## config.mk

```make
export PLATFORM = asap7
export DESIGN_NAME = dr_mem_arb_flat
export DESIGN_NICKNAME = d
export VERILOG_FILES = /design/src/rtl/dr_mem_arb_pkg.sv /design/src/rtl/dr_mem_arb_if.sv /design/src/rtl/dr_pfreq_fifo.sv /design/src/rtl/dr_mem_arb.sv /design/src/flat_wrapper.sv
export SDC_FILE = /design/constraint.sdc
export NUM_CORES = 1
export LEC_CHECK = 0
export ABC_CLOCK_PERIOD_IN_PS = 580
export BUFFER_PORTS_ARGS = -buffer_cell BUFx2_ASAP7_75t_R
export CAP_MARGIN = 40
export CORE_MARGIN = 2
export CORE_UTILIZATION = 57
export CORNER = WC
export CTS_BUF_LIST = BUFx4_ASAP7_75t_R
export DETAILED_ROUTE_END_ITERATION = 8
export HOLD_SLACK_MARGIN = 2.0
export PLACE_DENSITY_LB_ADDON = 0.25
export SYNTH_ARGS = -nofsm -noshare
export SYNTH_HDL_FRONTEND = slang
export SYNTH_SLANG_ARGS = --single-unit
```

## constraint.sdc

```tcl
# times in ps, capacitances in fF
create_clock -name clk -period 580 [get_ports clk]
set_input_delay 58 -clock clk [delete_from_list [all_inputs] [get_ports clk]]
set_output_delay 58 -clock clk [all_outputs]
set_load 0.5 [all_outputs]
```

## src/rtl/dr_mem_arb_pkg.sv

```systemverilog
// Shared types for the directory-to-memory arbiter: payload field widths,
// memory request kinds and the internal grant selector.
package dr_mem_arb_pkg;

    localparam int DRID_W  = 6;
    localparam int CMD_W   = 4;
    localparam int PADDR_W = 32;
    localparam int LINE_W  = 64;

    typedef logic [DRID_W-1:0]  DR_reqid_type;
    typedef logic [CMD_W-1:0]   SC_cmd_type;
    typedef logic [PADDR_W-1:0] SC_paddr_type;
    typedef logic [LINE_W-1:0]  SC_line_type;

    typedef enum logic [1:0] {
        MK_REQ = 2'd0,
        MK_WB  = 2'd1,
        MK_PF  = 2'd2
    } DR_memkind_type;

    typedef enum logic [1:0] {
        GNT_NONE = 2'd0,
        GNT_REQ  = 2'd1,
        GNT_WB   = 2'd2,
        GNT_PF   = 2'd3
    } grant_type;

endpackage

```

## src/rtl/dr_mem_arb_if.sv

```systemverilog
// Bundle of the three directory-side input streams, the snooped ack channel
// and the merged memory request channel.
interface dr_mem_arb_if;
    import dr_mem_arb_pkg::*;

    logic           drtomem_req_valid;
    logic           drtomem_req_retry;
    DR_reqid_type   drtomem_req_drid;
    SC_cmd_type     drtomem_req_cmd;
    SC_paddr_type   drtomem_req_paddr;

    logic           drtomem_wb_valid;
    logic           drtomem_wb_retry;
    SC_line_type    drtomem_wb_line;
    SC_paddr_type   drtomem_wb_paddr;

    logic           drtomem_pfreq_valid;
    logic           drtomem_pfreq_retry;
    SC_paddr_type   drtomem_pfreq_paddr;

    logic           memtodr_ack_valid;
    logic           memtodr_ack_retry;

    logic           mem_req_valid;
    logic           mem_req_retry;
    DR_memkind_type mem_req_kind;
    DR_reqid_type   mem_req_drid;
    SC_cmd_type     mem_req_cmd;
    SC_paddr_type   mem_req_paddr;
    SC_line_type    mem_req_line;

    modport master (
        output drtomem_req_valid, drtomem_req_drid, drtomem_req_cmd, drtomem_req_paddr,
        output drtomem_wb_valid, drtomem_wb_line, drtomem_wb_paddr,
        output drtomem_pfreq_valid, drtomem_pfreq_paddr,
        output memtodr_ack_valid, memtodr_ack_retry, mem_req_retry,
        input  drtomem_req_retry, drtomem_wb_retry, drtomem_pfreq_retry,
        input  mem_req_valid, mem_req_kind, mem_req_drid, mem_req_cmd,
        input  mem_req_paddr, mem_req_line
    );

    modport slave (
        input  drtomem_req_valid, drtomem_req_drid, drtomem_req_cmd, drtomem_req_paddr,
        input  drtomem_wb_valid, drtomem_wb_line, drtomem_wb_paddr,
        input  drtomem_pfreq_valid, drtomem_pfreq_paddr,
        input  memtodr_ack_valid, memtodr_ack_retry, mem_req_retry,
        output drtomem_req_retry, drtomem_wb_retry, drtomem_pfreq_retry,
        output mem_req_valid, mem_req_kind, mem_req_drid, mem_req_cmd,
        output mem_req_paddr, mem_req_line
    );

endinterface

```

## src/rtl/dr_pfreq_fifo.sv

```systemverilog
// Drop-oldest circular prefetch queue: a push into a full queue without a
// pop overwrites the oldest entry and pulses drop.
module dr_pfreq_fifo #(
    parameter int DEPTH  = 4,
    parameter int DATA_W = 32
) (
    input  logic              clk,
    input  logic              reset,
    input  logic              push,
    input  logic [DATA_W-1:0] push_data,
    input  logic              pop,
    output logic [DATA_W-1:0] head,
    output logic              full,
    output logic              empty,
    output logic              drop
);
    localparam int AW = $clog2(DEPTH);

    logic [AW:0]       rd_ptr;
    logic [AW:0]       wr_ptr;
    logic [DATA_W-1:0] mem [DEPTH];

    assign empty = (rd_ptr == wr_ptr);
    assign full  = (rd_ptr[AW] != wr_ptr[AW]) && (rd_ptr[AW-1:0] == wr_ptr[AW-1:0]);
    assign drop  = push && full && !pop;
    assign head  = mem[rd_ptr[AW-1:0]];

    always_ff @(posedge clk or negedge reset) begin
        if (!reset) begin
            rd_ptr <= '0;
            wr_ptr <= '0;
        end else begin
            if (push)
                wr_ptr <= wr_ptr + (AW+1)'(1);
            // an overwrite retires the oldest entry exactly like a pop
            if (pop || drop)
                rd_ptr <= rd_ptr + (AW+1)'(1);
        end
    end

    always_ff @(posedge clk) begin
        if (push)
            mem[wr_ptr[AW-1:0]] <= push_data;
    end

endmodule

```

## src/rtl/dr_mem_arb.sv

```systemverilog
// Merges demand requests, writebacks and prefetches into one registered
// memory request slot with WB burst limiting and demand-read credits.
module dr_mem_arb
    import dr_mem_arb_pkg::*;
#(
    parameter int PF_DEPTH  = 4,
    parameter int MAX_OUTST = 8,
    parameter int WB_BURST  = 4
) (
    input  logic        clk,
    input  logic        reset,
    dr_mem_arb_if.slave bus
);
    localparam int CRED_W = $clog2(MAX_OUTST + 1);
    localparam int CNT_W  = $clog2(WB_BURST + 1);
    localparam logic [CRED_W-1:0] CRED_MAX = CRED_W'(MAX_OUTST);
    localparam logic [CNT_W-1:0]  CNT_MAX  = CNT_W'(WB_BURST);

    function automatic logic [15:0] sat_inc16(input logic [15:0] v);
        return (v == 16'hFFFF) ? v : v + 16'd1;
    endfunction

    function automatic logic [CNT_W-1:0] sat_inc_wb(input logic [CNT_W-1:0] v);
        return (v == CNT_MAX) ? v : v + CNT_W'(1);
    endfunction

    function automatic logic [CRED_W-1:0] next_credits(input logic [CRED_W-1:0] c,
                                                       input logic take, input logic give);
        if (take && !give)
            return c - CRED_W'(1);
        if (give && !take && c != CRED_MAX)
            return c + CRED_W'(1);
        return c;
    endfunction

    logic [CRED_W-1:0] credits;
    logic [CNT_W-1:0]  wb_cnt;
    logic [15:0]       pf_drop_cnt;

    logic              vld_p1;
    DR_memkind_type    kind_p1;
    DR_reqid_type      drid_p1;
    SC_cmd_type        cmd_p1;
    SC_paddr_type      paddr_p1;
    SC_line_type       line_p1;

    logic              slot_free;
    logic              ack_xfer;
    logic              req_elig;
    grant_type         grant;
    logic              pf_full;
    logic              pf_empty;
    logic              pf_drop;
    SC_paddr_type      pf_head;

    dr_pfreq_fifo #(.DEPTH(PF_DEPTH), .DATA_W(PADDR_W)) u_pf (
        .clk       (clk),
        .reset     (reset),
        .push      (bus.drtomem_pfreq_valid),
        .push_data (bus.drtomem_pfreq_paddr),
        .pop       (grant == GNT_PF),
        .head      (pf_head),
        .full      (pf_full),
        .empty     (pf_empty),
        .drop      (pf_drop)
    );

    // A same-cycle ack funds a REQ even at zero credits, so a grant and an ack
    // together leave the count unchanged.
    always_comb begin
        slot_free = !vld_p1 || !bus.mem_req_retry;
        ack_xfer  = bus.memtodr_ack_valid && !bus.memtodr_ack_retry;
        req_elig  = bus.drtomem_req_valid && ((credits != '0) || ack_xfer);
        grant     = GNT_NONE;
        if (slot_free) begin
            if (bus.drtomem_wb_valid && !(req_elig && wb_cnt == CNT_MAX))
                grant = GNT_WB;
            else if (req_elig)
                grant = GNT_REQ;
            else if (!pf_empty)
                grant = GNT_PF;
        end
    end

    assign bus.drtomem_req_retry   = (grant != GNT_REQ);
    assign bus.drtomem_wb_retry    = (grant != GNT_WB);
    assign bus.drtomem_pfreq_retry = 1'b0;

    always_ff @(posedge clk or negedge reset) begin
        if (!reset) begin
            credits     <= CRED_MAX;
            wb_cnt      <= '0;
            pf_drop_cnt <= '0;
        end else begin
            credits <= next_credits(credits, grant == GNT_REQ, ack_xfer);
            if (!bus.drtomem_req_valid || grant == GNT_REQ)
                wb_cnt <= '0;
            else if (grant == GNT_WB && req_elig)
                wb_cnt <= sat_inc_wb(wb_cnt);
            if (pf_drop)
                pf_drop_cnt <= sat_inc16(pf_drop_cnt);
        end
    end

    // p1: registered output slot, loaded whenever it is free
    always_ff @(posedge clk or negedge reset) begin
        if (!reset) begin
            vld_p1   <= 1'b0;
            kind_p1  <= MK_REQ;
            drid_p1  <= '0;
            cmd_p1   <= '0;
            paddr_p1 <= '0;
            line_p1  <= '0;
        end else if (slot_free) begin
            vld_p1 <= (grant != GNT_NONE);
            unique case (grant)
                GNT_REQ: begin
                    kind_p1  <= MK_REQ;
                    drid_p1  <= bus.drtomem_req_drid;
                    cmd_p1   <= bus.drtomem_req_cmd;
                    paddr_p1 <= bus.drtomem_req_paddr;
                    line_p1  <= '0;
                end
                GNT_WB: begin
                    kind_p1  <= MK_WB;
                    drid_p1  <= '0;
                    cmd_p1   <= '0;
                    paddr_p1 <= bus.drtomem_wb_paddr;
                    line_p1  <= bus.drtomem_wb_line;
                end
                GNT_PF: begin
                    kind_p1  <= MK_PF;
                    drid_p1  <= '0;
                    cmd_p1   <= '0;
                    paddr_p1 <= pf_head;
                    line_p1  <= '0;
                end
                default: ;
            endcase
        end
    end

    assign bus.mem_req_valid = vld_p1;
    assign bus.mem_req_kind  = kind_p1;
    assign bus.mem_req_drid  = drid_p1;
    assign bus.mem_req_cmd   = cmd_p1;
    assign bus.mem_req_paddr = paddr_p1;
    assign bus.mem_req_line  = line_p1;

    assert property (@(posedge clk) disable iff (!reset) !(ack_xfer && credits == CRED_MAX));
    assert property (@(posedge clk) disable iff (!reset) pf_drop |-> pf_full);

endmodule

```

## src/flat_wrapper.sv

```systemverilog
// flat-port wrapper written by rule: the top's interface ports become plain ports
module dr_mem_arb_flat import dr_mem_arb_pkg::*;
#(
    parameter int PF_DEPTH  = 4,
    parameter int MAX_OUTST = 8,
    parameter int WB_BURST  = 4
)
  (clk, reset, bus_drtomem_req_valid, bus_drtomem_req_drid, bus_drtomem_req_cmd, bus_drtomem_req_paddr, bus_drtomem_wb_valid, bus_drtomem_wb_line, bus_drtomem_wb_paddr, bus_drtomem_pfreq_valid, bus_drtomem_pfreq_paddr, bus_memtodr_ack_valid, bus_memtodr_ack_retry, bus_mem_req_retry, bus_drtomem_req_retry, bus_drtomem_wb_retry, bus_drtomem_pfreq_retry, bus_mem_req_valid, bus_mem_req_kind, bus_mem_req_drid, bus_mem_req_cmd, bus_mem_req_paddr, bus_mem_req_line);
  dr_mem_arb_if bus_i ();
  input  logic clk;
  input  logic reset;
  input wire logic [$bits(bus_i.drtomem_req_valid)-1:0] bus_drtomem_req_valid;
  input wire logic [$bits(bus_i.drtomem_req_drid)-1:0] bus_drtomem_req_drid;
  input wire logic [$bits(bus_i.drtomem_req_cmd)-1:0] bus_drtomem_req_cmd;
  input wire logic [$bits(bus_i.drtomem_req_paddr)-1:0] bus_drtomem_req_paddr;
  input wire logic [$bits(bus_i.drtomem_wb_valid)-1:0] bus_drtomem_wb_valid;
  input wire logic [$bits(bus_i.drtomem_wb_line)-1:0] bus_drtomem_wb_line;
  input wire logic [$bits(bus_i.drtomem_wb_paddr)-1:0] bus_drtomem_wb_paddr;
  input wire logic [$bits(bus_i.drtomem_pfreq_valid)-1:0] bus_drtomem_pfreq_valid;
  input wire logic [$bits(bus_i.drtomem_pfreq_paddr)-1:0] bus_drtomem_pfreq_paddr;
  input wire logic [$bits(bus_i.memtodr_ack_valid)-1:0] bus_memtodr_ack_valid;
  input wire logic [$bits(bus_i.memtodr_ack_retry)-1:0] bus_memtodr_ack_retry;
  input wire logic [$bits(bus_i.mem_req_retry)-1:0] bus_mem_req_retry;
  output wire logic [$bits(bus_i.drtomem_req_retry)-1:0] bus_drtomem_req_retry;
  output wire logic [$bits(bus_i.drtomem_wb_retry)-1:0] bus_drtomem_wb_retry;
  output wire logic [$bits(bus_i.drtomem_pfreq_retry)-1:0] bus_drtomem_pfreq_retry;
  output wire logic [$bits(bus_i.mem_req_valid)-1:0] bus_mem_req_valid;
  output wire logic [$bits(bus_i.mem_req_kind)-1:0] bus_mem_req_kind;
  output wire logic [$bits(bus_i.mem_req_drid)-1:0] bus_mem_req_drid;
  output wire logic [$bits(bus_i.mem_req_cmd)-1:0] bus_mem_req_cmd;
  output wire logic [$bits(bus_i.mem_req_paddr)-1:0] bus_mem_req_paddr;
  output wire logic [$bits(bus_i.mem_req_line)-1:0] bus_mem_req_line;
  assign bus_i.drtomem_req_valid = bus_drtomem_req_valid;
  assign bus_i.drtomem_req_drid = bus_drtomem_req_drid;
  assign bus_i.drtomem_req_cmd = bus_drtomem_req_cmd;
  assign bus_i.drtomem_req_paddr = bus_drtomem_req_paddr;
  assign bus_i.drtomem_wb_valid = bus_drtomem_wb_valid;
  assign bus_i.drtomem_wb_line = bus_drtomem_wb_line;
  assign bus_i.drtomem_wb_paddr = bus_drtomem_wb_paddr;
  assign bus_i.drtomem_pfreq_valid = bus_drtomem_pfreq_valid;
  assign bus_i.drtomem_pfreq_paddr = bus_drtomem_pfreq_paddr;
  assign bus_i.memtodr_ack_valid = bus_memtodr_ack_valid;
  assign bus_i.memtodr_ack_retry = bus_memtodr_ack_retry;
  assign bus_i.mem_req_retry = bus_mem_req_retry;
  assign bus_drtomem_req_retry = bus_i.drtomem_req_retry;
  assign bus_drtomem_wb_retry = bus_i.drtomem_wb_retry;
  assign bus_drtomem_pfreq_retry = bus_i.drtomem_pfreq_retry;
  assign bus_mem_req_valid = bus_i.mem_req_valid;
  assign bus_mem_req_kind = bus_i.mem_req_kind;
  assign bus_mem_req_drid = bus_i.mem_req_drid;
  assign bus_mem_req_cmd = bus_i.mem_req_cmd;
  assign bus_mem_req_paddr = bus_i.mem_req_paddr;
  assign bus_mem_req_line = bus_i.mem_req_line;
  dr_mem_arb #(.PF_DEPTH(PF_DEPTH), .MAX_OUTST(MAX_OUTST), .WB_BURST(WB_BURST)) u_core (.clk(clk), .reset(reset), .bus(bus_i));
endmodule
```

==> out/qor.csv, run 1 <==
metric,value,unit
status,completed,
fin_crit_sh,96.5,%
finalSetupTns,0,ps
ys_ff_latch,250,
switching_share,33.0,%
max_stage_delay,112,ps
rsz0062_at_grt,no,
antenna_cells,0,
synthTopCellsByCount,"197 x AO21x1, 188 x INVx1, 147 x NOR2x1, 134 x BUFx2, 128 x DFFHQNx1",
drt_iter0_markers,492,
synthToLayoutAreaGrowth,32.2,%
synth_area_per_cell,0.134,um2
cellInternalPower,0.00122,W
synth_top_area_share,27.3,%
grt_overflow_total,0,
cp_cell_sequence,NAND3x2 > AO211x2 > AOI21x1 > BUFx10 > NAND2x2 > BUFx3,
start_util,58.1,%
gp_congestion,0.566,
fin_skew,13.9,ps
power_density,8150,nW/um2
cts_max_level,2,
crit_path_max_fanout,25,
vias,14522,
n_fill_cell,1326,
viasPerCell,6.91,
rows,63,
crit_buf_inv,2,
cts-root-buf,BUFx4,
maxSlewHeadroom,29.1,%
power,0.00183,W
routed_wl,4790,um
dpl.hpwl,2940,um
ys.flop_type,DFFHQNx1,
synthDistinctLibCells,31,
nets,2130,
hold_path_class,input port to flop,
grt_pass1_wl,7000,um
crit_type,flop to output pin,
cp-start-kind,flop,
switchingPower,0.000603,W
grtUsageTotal,11.8,%
core,292,um2
yosysWarnings,1,
path_delay_family,flip-flops,
syn_area,170,um2
syn-instance-count,1262,
synthMostInstantiatedCell,AO21x1,
clk_path_buf_depth,3,
p_leak,2250,nW
sequentialPowerShare,40.4,%
path_clk_slew,26,ps
layout_min_cycle_time,559,ps
async_flop_share,48.8,%
synth_area_leaders,"DFFASRHQNx1 27%, DFFHQNx1 22%, AO21x1 10%",
drive_above_1_share,43.2,%
cts_buffers,44,
grt_max_degree,73,
drv_cap,0,
cp.arrival,501,ps
yosys.area.top_type,DFFASRHQNx1,
worst_pin_slew,227,ps
clk_latency,138,ps
power_frac_comb,43.1,%
die_area,452,um2
critPathSlowestCell,DFFASRHQNx1,
io_pins,290,
die_h,21.3,um
portBuffers,288,
vdd_ir_drop_max,4.38,mV
p_clk_share,16.5,%
clkSinkCount,250,
setup_viol,0,
ys_seq_area_share,49.3,%
clock.fmax,1790,MHz
report.final.hold_viol_count,0,
ant_nets,0,
slew_viol_final,0,
critical_path_required,522,ps
drc_errors,0,
die_w,21.3,um
cp-end-kind,output pin,
drtPass1Iterations,4,
wl_per_cell,2.28,um
cts_tree,built,
grt_pass1_vias,12929,
multi_input_area,65.8,um2
register_area,83.6,um2
==> routing by layer <==
| metal | part of all wire [%] | vias up | track usage [%] | routed length, um |
|---|---|---|---|---|
| M7 | 0 | - | 0 | 0 |
| M6 | 0 | 2 | 0 | 0 |
| M5 | 6.0 | 2 | 4.49 | 285 |
| M4 | 15 | 262 | 4.33 | 737 |
| M3 | 47 | 1442 | 23.0 | 2240 |
| M2 | 32 | 7396 | 26.2 | 1520 |
| M1 | - | 5418 | - | - |
==> final timing paths <==
check | from | to | slack, ps | cells after the start
max | u_core.credits[0]$_DFFE_PN0P_ | bus_drtomem_wb_retry | 21 | 6
min | bus_drtomem_req_paddr[31] | u_core.bus.mem_req_paddr[31]$_DFFE_PN0P_ | 11 | 4
max reg2reg | u_core.u_pf.wr_ptr[0]$_DFFE_PN0P_ | u_core.bus.mem_req_paddr[12]$_DFFE_PN0P_ | 33 | 8
min reg2reg | u_core.bus.mem_req_kind[0]$_DFFE_PN0P_ | u_core.bus.mem_req_kind[0]$_DFFE_PN0P_ | 84 | 1
max in group asynchronous | reset | u_core.u_pf.wr_ptr[2]$_DFFE_PN0P_ | 478 | 5
min in group asynchronous | reset | u_core.credits[3]$_DFFE_PN1P_ | 14 | 5
==> registers in the layout (all words and copies together) (netlist names) <==
signal                    flops
u_core.bus.mem_req_valid      1
u_core.bus.mem_req_kind       2
u_core.bus.mem_req_paddr     32
u_core.u_pf.rd_ptr            3
u_core.bus.mem_req_line      64
u_core.u_pf.mem             128
u_core.credits                4
u_core.bus.mem_req_drid       6
u_core.bus.mem_req_cmd        4
u_core.wb_cnt                 3
u_core.u_pf.wr_ptr            3
==> cells in the final DEF, fill, tap and decap left out, types with 10 or more instances in the layout <==
cell	instances
AND3x1	10
OR3x1	18
OA211x2	51
BUFx4	69
NAND2x1	66
DFFASRHQNx1	122
AO32x1	80
TIEHIx1	122
INVx1	188
OA21x2	33
AO21x1	197
NOR2x1	147
AO221x1	17
DFFHQNx1	128
BUFx2	658
AO22x1	12
==> worst register-to-register path, stage by stage, from the launching register on <==
cell	delay (ps)
DFFASRHQNx1	120
XNOR2x2	59
AND3x1	61
AO22x1	43
AO21x1	36
BUFx2	65
AO221x1	66
BUFx2	33
OA21x2	31
==> what timing repair did <==
| item | in CTS | in global routing |
|---|---|---|
| pin swaps | 0 | 3 |
| setup buffers | 3 | 1 |
| setup endpoints to repair | 2 | 1 |
| hold buffers | 300 | 54 |
| gates cloned | 0 | 1 |
| hold endpoints to repair | 299 | 46 |
==> area by class of cell <==
class                           count  share of cell area [%]
Multi-Input combinational cell    666                    29.3
Inverter                          188                    3.67
Tap cell                          126                    1.64
Clock inverter                      3                  0.0910
Sequential cell                   250                    37.3
Tie cell                          123                    2.40
Clock buffer                       68                    3.10
Timing Repair Buffer              679                    22.5
==> stage by stage <==
stage	hold slack, ps	utilization (%)	setup slack (ps)	area [um2]	cells
after CTS	2.22	75.3	0.424	220	2047
after detailed placement	84.7	65.3	67.6	191	1673
after global routing	1.33	76.8	0.934	224	2103
after global placement	84.5	65.3	76.2	191	1673
final	10.8	76.8	20.5	224	2103
after floorplan	15.2	-	99.6	175	1383
==> power groups by stage <==
| stage | sequential [W] | combinational, W | clock [W] |
|---|---|---|---|
| floorplan | 0.000738 | 0.000629 | 0 |
| global placement | 0.000748 | 0.000717 | 0 |
| detailed placement | 0.000751 | 0.000724 | 0 |
| CTS | 0.000737 | 0.000769 | 0.000302 |
| global route | 0.000747 | 0.000827 | 0.000319 |
| finish | 0.000738 | 0.000787 | 0.000302 |
==> kinds of logic after synthesis <==
| group | synth area share [%] |
|---|---|
| AND/OR/NAND/NOR | 13.3 |
| buffers and inverters | 11.9 |
| flip-flops | 49.3 |
| AO/OA/AOI/OAI | 24.4 |
| other | 0.0516 |
| XOR/XNOR | 1.05 |
No activity file was read; power rests on OpenSTA's default activity.
==> inputs of run 2 (changes only) <==
- PLACE_DENSITY: not set -> 0.9
- PLACE_DENSITY_LB_ADDON: 0.25 -> not set
==> run 2 against run 1 <==
Compared with the run above:
- non-clock buffer count up 34
- largest power group unchanged
- utilization grew 0.80 points
- clock skew decreased by 2.1 ps
- sequential share of layout area decreased by 0.38 points
- wire length increased by 4.4%
- via count rose by 3.9%
- critical path depth rose by 4
- hold slack worse by 2.4 ps
- first-iteration DRC count up 1.6%
==> out/qor.csv, run 2 (synthesis gave the netlist of run 1 again) <==
metric,value,unit
rows,63,
slew_viol_final,0,
rsz0062_at_grt,no,
wl_m4,739,um
core,292,um2
portBuffers,288,
hold_path_class,input port to flop,
path_delay_family,compound AO/OA/AOI/OAI gates,
grt_max_degree,78,
viasPerCell,7.04,
dp.cells,1667,
drc_errors,0,
dpl.hpwl,2980,um
routed_wl,5000,um
critical_path_required,686,ps
layout_min_cycle_time,568,ps
vdd_ir_drop_max,5.10,mV
nets,2162,
hold_start,bus_drtomem_wb_line[28],
cp.arrival,674,ps
clk_latency,140,ps
n_fill_cell,1105,
cts-root-buf,BUFx4,
drive_above_1_share,44.3,%
grtUsageTotal,11.9,%
grt_pass1_wl,7070,um
cts_buffers,42,
clk_path_buf_depth,3,
cp-end-kind,flop,
start_util,58.1,%
p_leak,2280,nW
wl_per_cell,2.33,um
crit_path_frequent_cell,BUFx2,
crit_buf_inv,4,
fin_skew,11.8,ps
finalSetupTns,0,ps
io_pins,290,
final_common_cell,BUFx2,
crit_start,u_core.credits[2]$_DFFE_PN0P_,
worst_pin_slew,235,ps
grt_overflow_total,0,
critPathSlowestCell,DFFASRHQNx1,
synthToLayoutAreaGrowth,33.5,%
final_cell_mix,"695 x BUFx2, 197 x AO21x1, 188 x INVx1",
drv_cap,0,
die_w,21.3,um
grt_pass1_vias,13306,
fin_crit_sh,97.9,%
cp_cell_sequence,NAND3x2 > AO211x2 > BUFx2 > AO22x1 > AO21x1 > BUFx3 > AO221x1 > BUFx2 > OA21x2 > BUFx2,
rr_startpoint,u_core.credits[2]$_DFFE_PN0P_,
max_stage_delay,112,ps
setup_viol,0,
wl_m2,1500,um
die_area,452,um2
clkSinkCount,250,
final_cells,2142,
crit_type,flop to flop,
vias,15084,
largest_reg_flops,128,
cts_max_level,2,
crit_path_max_fanout,32,
antenna_cells,0,
status,completed,
drt_iter0_markers,500,
drtPass1Iterations,7,
ant_nets,0,
gp_congestion,0.576,
power_density,8120,nW/um2
wl_m3,2380,um
path_clk_slew,28,ps
cts_tree,built,
report.final.hold_viol_count,0,
maxSlewHeadroom,26.6,%
die_h,21.3,um
cp-start-kind,flop,
clock.fmax,1760,MHz
==> run 2: cell types whose count changed in the layout (fill, tap and decap cells not counted), sizes merged <==
cell	previous run	this run
BUF	747	776
INV	191	201
==> run 2: final timing paths <==
kind                                                       endpoint  slack [ps]  cells past startpoint
hold reg to reg              u_core.bus.mem_req_kind[0]$_DFFE_PN0P_          84                      1
max in group asynchronous    u_core.bus.mem_req_line[4]$_DFFE_PN0P_         487                      5
setup / recovery           u_core.bus.mem_req_paddr[12]$_DFFE_PN0P_          12                     10
setup reg to reg           u_core.bus.mem_req_paddr[12]$_DFFE_PN0P_          12                     10
min in group asynchronous             u_core.credits[3]$_DFFE_PN1P_          13                      5
hold / removal              u_core.bus.mem_req_line[28]$_DFFE_PN0P_           8                      4
==> run 2: area by class of cell <==
type	count	area (um2)	share of cell area, %
flip-flops and latches	250	83.6	36.9
multi-input cells	666	65.7	29.0
clock buffers	63	6.43	2.84
repair buffers	713	52.7	23.3
inverters	188	8.22	3.63
well taps	126	3.67	1.62
clock inverters	13	0.816	0.360
tie cells	123	5.38	2.37
==> run 2: through the flow <==
stage          worst slack (ps)  hold WS (ps)  instance area, um2  total power, W  utilization, %
2_1_floorplan              99.6          15.2                 175         0.00137               -
3_3_place_gp               71.4          83.7                 190         0.00146            65.1
3_5_place_dp               59.8          84.7                 190         0.00147            65.1
4_1_cts                    1.82          2.01                 221         0.00180            75.5
5_1_grt                    1.48         0.785                 227         0.00190            77.6
6_report                   12.4          8.36                 227         0.00184            77.6
==> run 2: per-layer routing <==
metal  vias up  part of all wire (%)  track usage (%)
M1        5490                     -                -
M4         328                    15             4.27
M7           -                  0.20            0.124
M3        1639                    48             23.9
M6           4                  0.10                0
M2        7613                    30             25.1
M5          10                   7.2             5.18
==> run 2: worst register-to-register path: stages (launching register included) <==
cell	delay [ps]
DFFASRHQNx1	112
NAND3x2	40
AO211x2	53
BUFx2	38
AO22x1	35
AO21x1	29
BUFx3	71
AO221x1	71
BUFx2	31
OA21x2	31
BUFx2	25
==> run 2: report_power, final <==
part           switching, W  internal, W
sequential         0.000106     0.000633
clock              0.000145     0.000156
combinational      0.000370     0.000427
==> run 2: what timing repair did <==
action / in CTS / in global routing
hold buffers: 315 / 76
hold endpoints to repair: 297 / 73
pin swaps: 0 / 2
setup buffers: 2 / 6
setup endpoints to repair: 2 / 2
==> inputs of run 3 (changes only) <==
- ABC_CLOCK_PERIOD_IN_PS: 580 -> 560
- clock period: 580 -> 560 ps (I/O delays scaled with it)
==> run 3 against run 2 <==
Compared with the run above:
- register-to-register slack got worse by 6 ps
- first-iteration DRC count rose by 0.40%
- critical path depth unchanged
- combinational power up 5.0%
- critical path type unchanged
- critical endpoint is now u_core.bus.mem_req_paddr[10]$_DFFE_PN0P_
==> out/qor.csv, run 3 (synthesis gave the netlist of run 1 again) <==
metric,value,unit
status,completed,
drv_cap,0,
setup_viol,0,
grt_overflow_total,0,
clk_path_buf_depth,3,
slew_viol_final,0,
cp.arrival,663,ps
cp-start-kind,flop,
r2r_slack,7,ps
core,292,um2
clkSinkCount,250,
crit_type,flop to flop,
vdd_ir_drop_max,4.04,mV
switching_share,34.0,%
rsz0062_at_grt,no,
grt_pass1_wl,7350,um
n_fill_cell,1160,
clock.fmax,1810,MHz
crit_start,u_core.credits[2]$_DFFE_PN0P_,
drive_above_1_share,44.6,%
die_area,452,um2
p_clk_share,16.1,%
p_leak,2300,nW
cellInternalPower,0.00126,W
multi_input_area,65.7,um2
die_w,21.3,um
report.final.hold_viol_count,0,
cts_tree,built,
path_clk_slew,28,ps
final_common_cell,BUFx2,
die_h,21.3,um
antenna_cells,0,
power,0.00191,W
nets,2177,
max_stage_delay,113,ps
switchingPower,0.000650,W
crit_path_max_fanout,32,
top_usage_layer,M2,
worst_pin_slew,219,ps
drt_iter0_markers,502,
rr_startpoint,u_core.credits[2]$_DFFE_PN0P_,
hold_path_class,input port to flop,
io_pins,290,
dpl.hpwl,2990,um
use_m4,4.94,%
synthToLayoutAreaGrowth,34.1,%
grt_pass1_vias,13699,
routed_wl,5190,um
cts-root-buf,BUFx4,
vias,15341,
largest_reg_flops,128,
finalSetupTns,0,ps
rows,63,
power_density,8410,nW/um2
grt_max_degree,69,
layout_min_cycle_time,553,ps
ant_nets,0,
cts_buffers,42,
viasPerCell,7.12,
fin_skew,12.0,ps
cp_cell_sequence,NAND3x2 > AO211x2 > BUFx2 > AO22x1 > AO21x1 > BUFx4 > AO221x1 > BUFx2 > OA21x2 > BUFx2,
maxSlewHeadroom,31.6,%
start_util,58.1,%
wl_per_cell,2.41,um
grtUsageTotal,12.4,%
power_frac_comb,43.9,%
drc_errors,0,
sequentialPowerShare,40.0,%
critical_path_required,669,ps
m2_usage,25.5,%
gp_congestion,0.570,
critPathSlowestCell,DFFASRHQNx1,
cts_max_level,2,
clk_latency,139,ps
crit_path_frequent_cell,BUFx2,
register_area,83.6,um2
cp-end-kind,flop,
fin_crit_sh,98.8,%
final_cell_mix,"707 x BUFx2, 197 x AO21x1, 188 x INVx1",
portBuffers,288,
m3_usage,25.4,%
drtPass1Iterations,5,
hold_start,bus_drtomem_req_paddr[5],
run 3: worst paths after layout:
check,end,cells past startpoint
min in group asynchronous,u_core.credits[3]$_DFFE_PN1P_,5
hold / removal,u_core.bus.mem_req_paddr[5]$_DFFE_PN0P_,4
hold reg to reg,u_core.bus.mem_req_kind[0]$_DFFE_PN0P_,1
max in group asynchronous,u_core.credits[1]$_DFFE_PN0P_,5
setup reg to reg,u_core.bus.mem_req_paddr[10]$_DFFE_PN0P_,10
setup / recovery,u_core.bus.mem_req_paddr[10]$_DFFE_PN0P_,10
run 3: metrics by stage:
| stage | hold WS, ps | utilization [%] | instances | cell area (um2) | worst slack (ps) |
|---|---|---|---|---|---|
| after detailed placement | 85.9 | 65.1 | 1671 | 190 | 57.8 |
| final | 7.76 | 77.9 | 2154 | 228 | 6.92 |
| after global placement | 83.6 | 65.1 | 1671 | 190 | 67.7 |
| after CTS | 2.03 | 76.3 | 2091 | 223 | 3.46 |
| after global routing | -0.855 | 77.9 | 2154 | 228 | 0.787 |
| after floorplan | 13.2 | - | 1383 | 175 | 79.6 |
run 3: critical path: cells and delay by family (launching register included):
| kind | cells | cell delay, ps |
|---|---|---|
| AO/OA/AOI/OAI | 5 | 200 |
| buffers and inverters | 4 | 162 |
| AND/OR/NAND/NOR | 1 | 41 |
| flip-flops | 1 | 113 |
run 3: power groups by stage:
stage,sequential (W),clock [W],combinational (W)
after floorplan,0.000765,0,0.000651
after global placement,0.000772,0,0.000738
after detailed placement,0.000775,0,0.000750
after CTS,0.000763,0.000304,0.000807
after global routing,0.000773,0.000323,0.000875
final,0.000765,0.000309,0.000839
run 3: routing by layer:
| metal | routed length (um) | part of all wire, % |
|---|---|---|
| M7 | 2 | 0.039 |
| M3 | 2470 | 48 |
| M2 | 1510 | 29 |
| M6 | 1 | 0.019 |
| M5 | 336 | 6.5 |
| M4 | 859 | 17 |
run 3: area by class of cell:
class | count | share of cell area (%)
Clock buffer | 62 | 2.78
Clock inverter | 11 | 0.288
Inverter | 188 | 3.61
Multi-Input combinational cell | 666 | 28.9
Sequential cell | 250 | 36.7
Tap cell | 126 | 1.61
Tie cell | 123 | 2.36
Timing Repair Buffer | 728 | 23.7
run 3: repair_timing:
item                                   4_1_cts  5_1_grt
setup buffers                                5        1
setup endpoints to repair                    2        8
pin swaps                                    2        0
endpoints found under the hold margin      299       92
hold buffers                               340       61
cloned                                       2        0
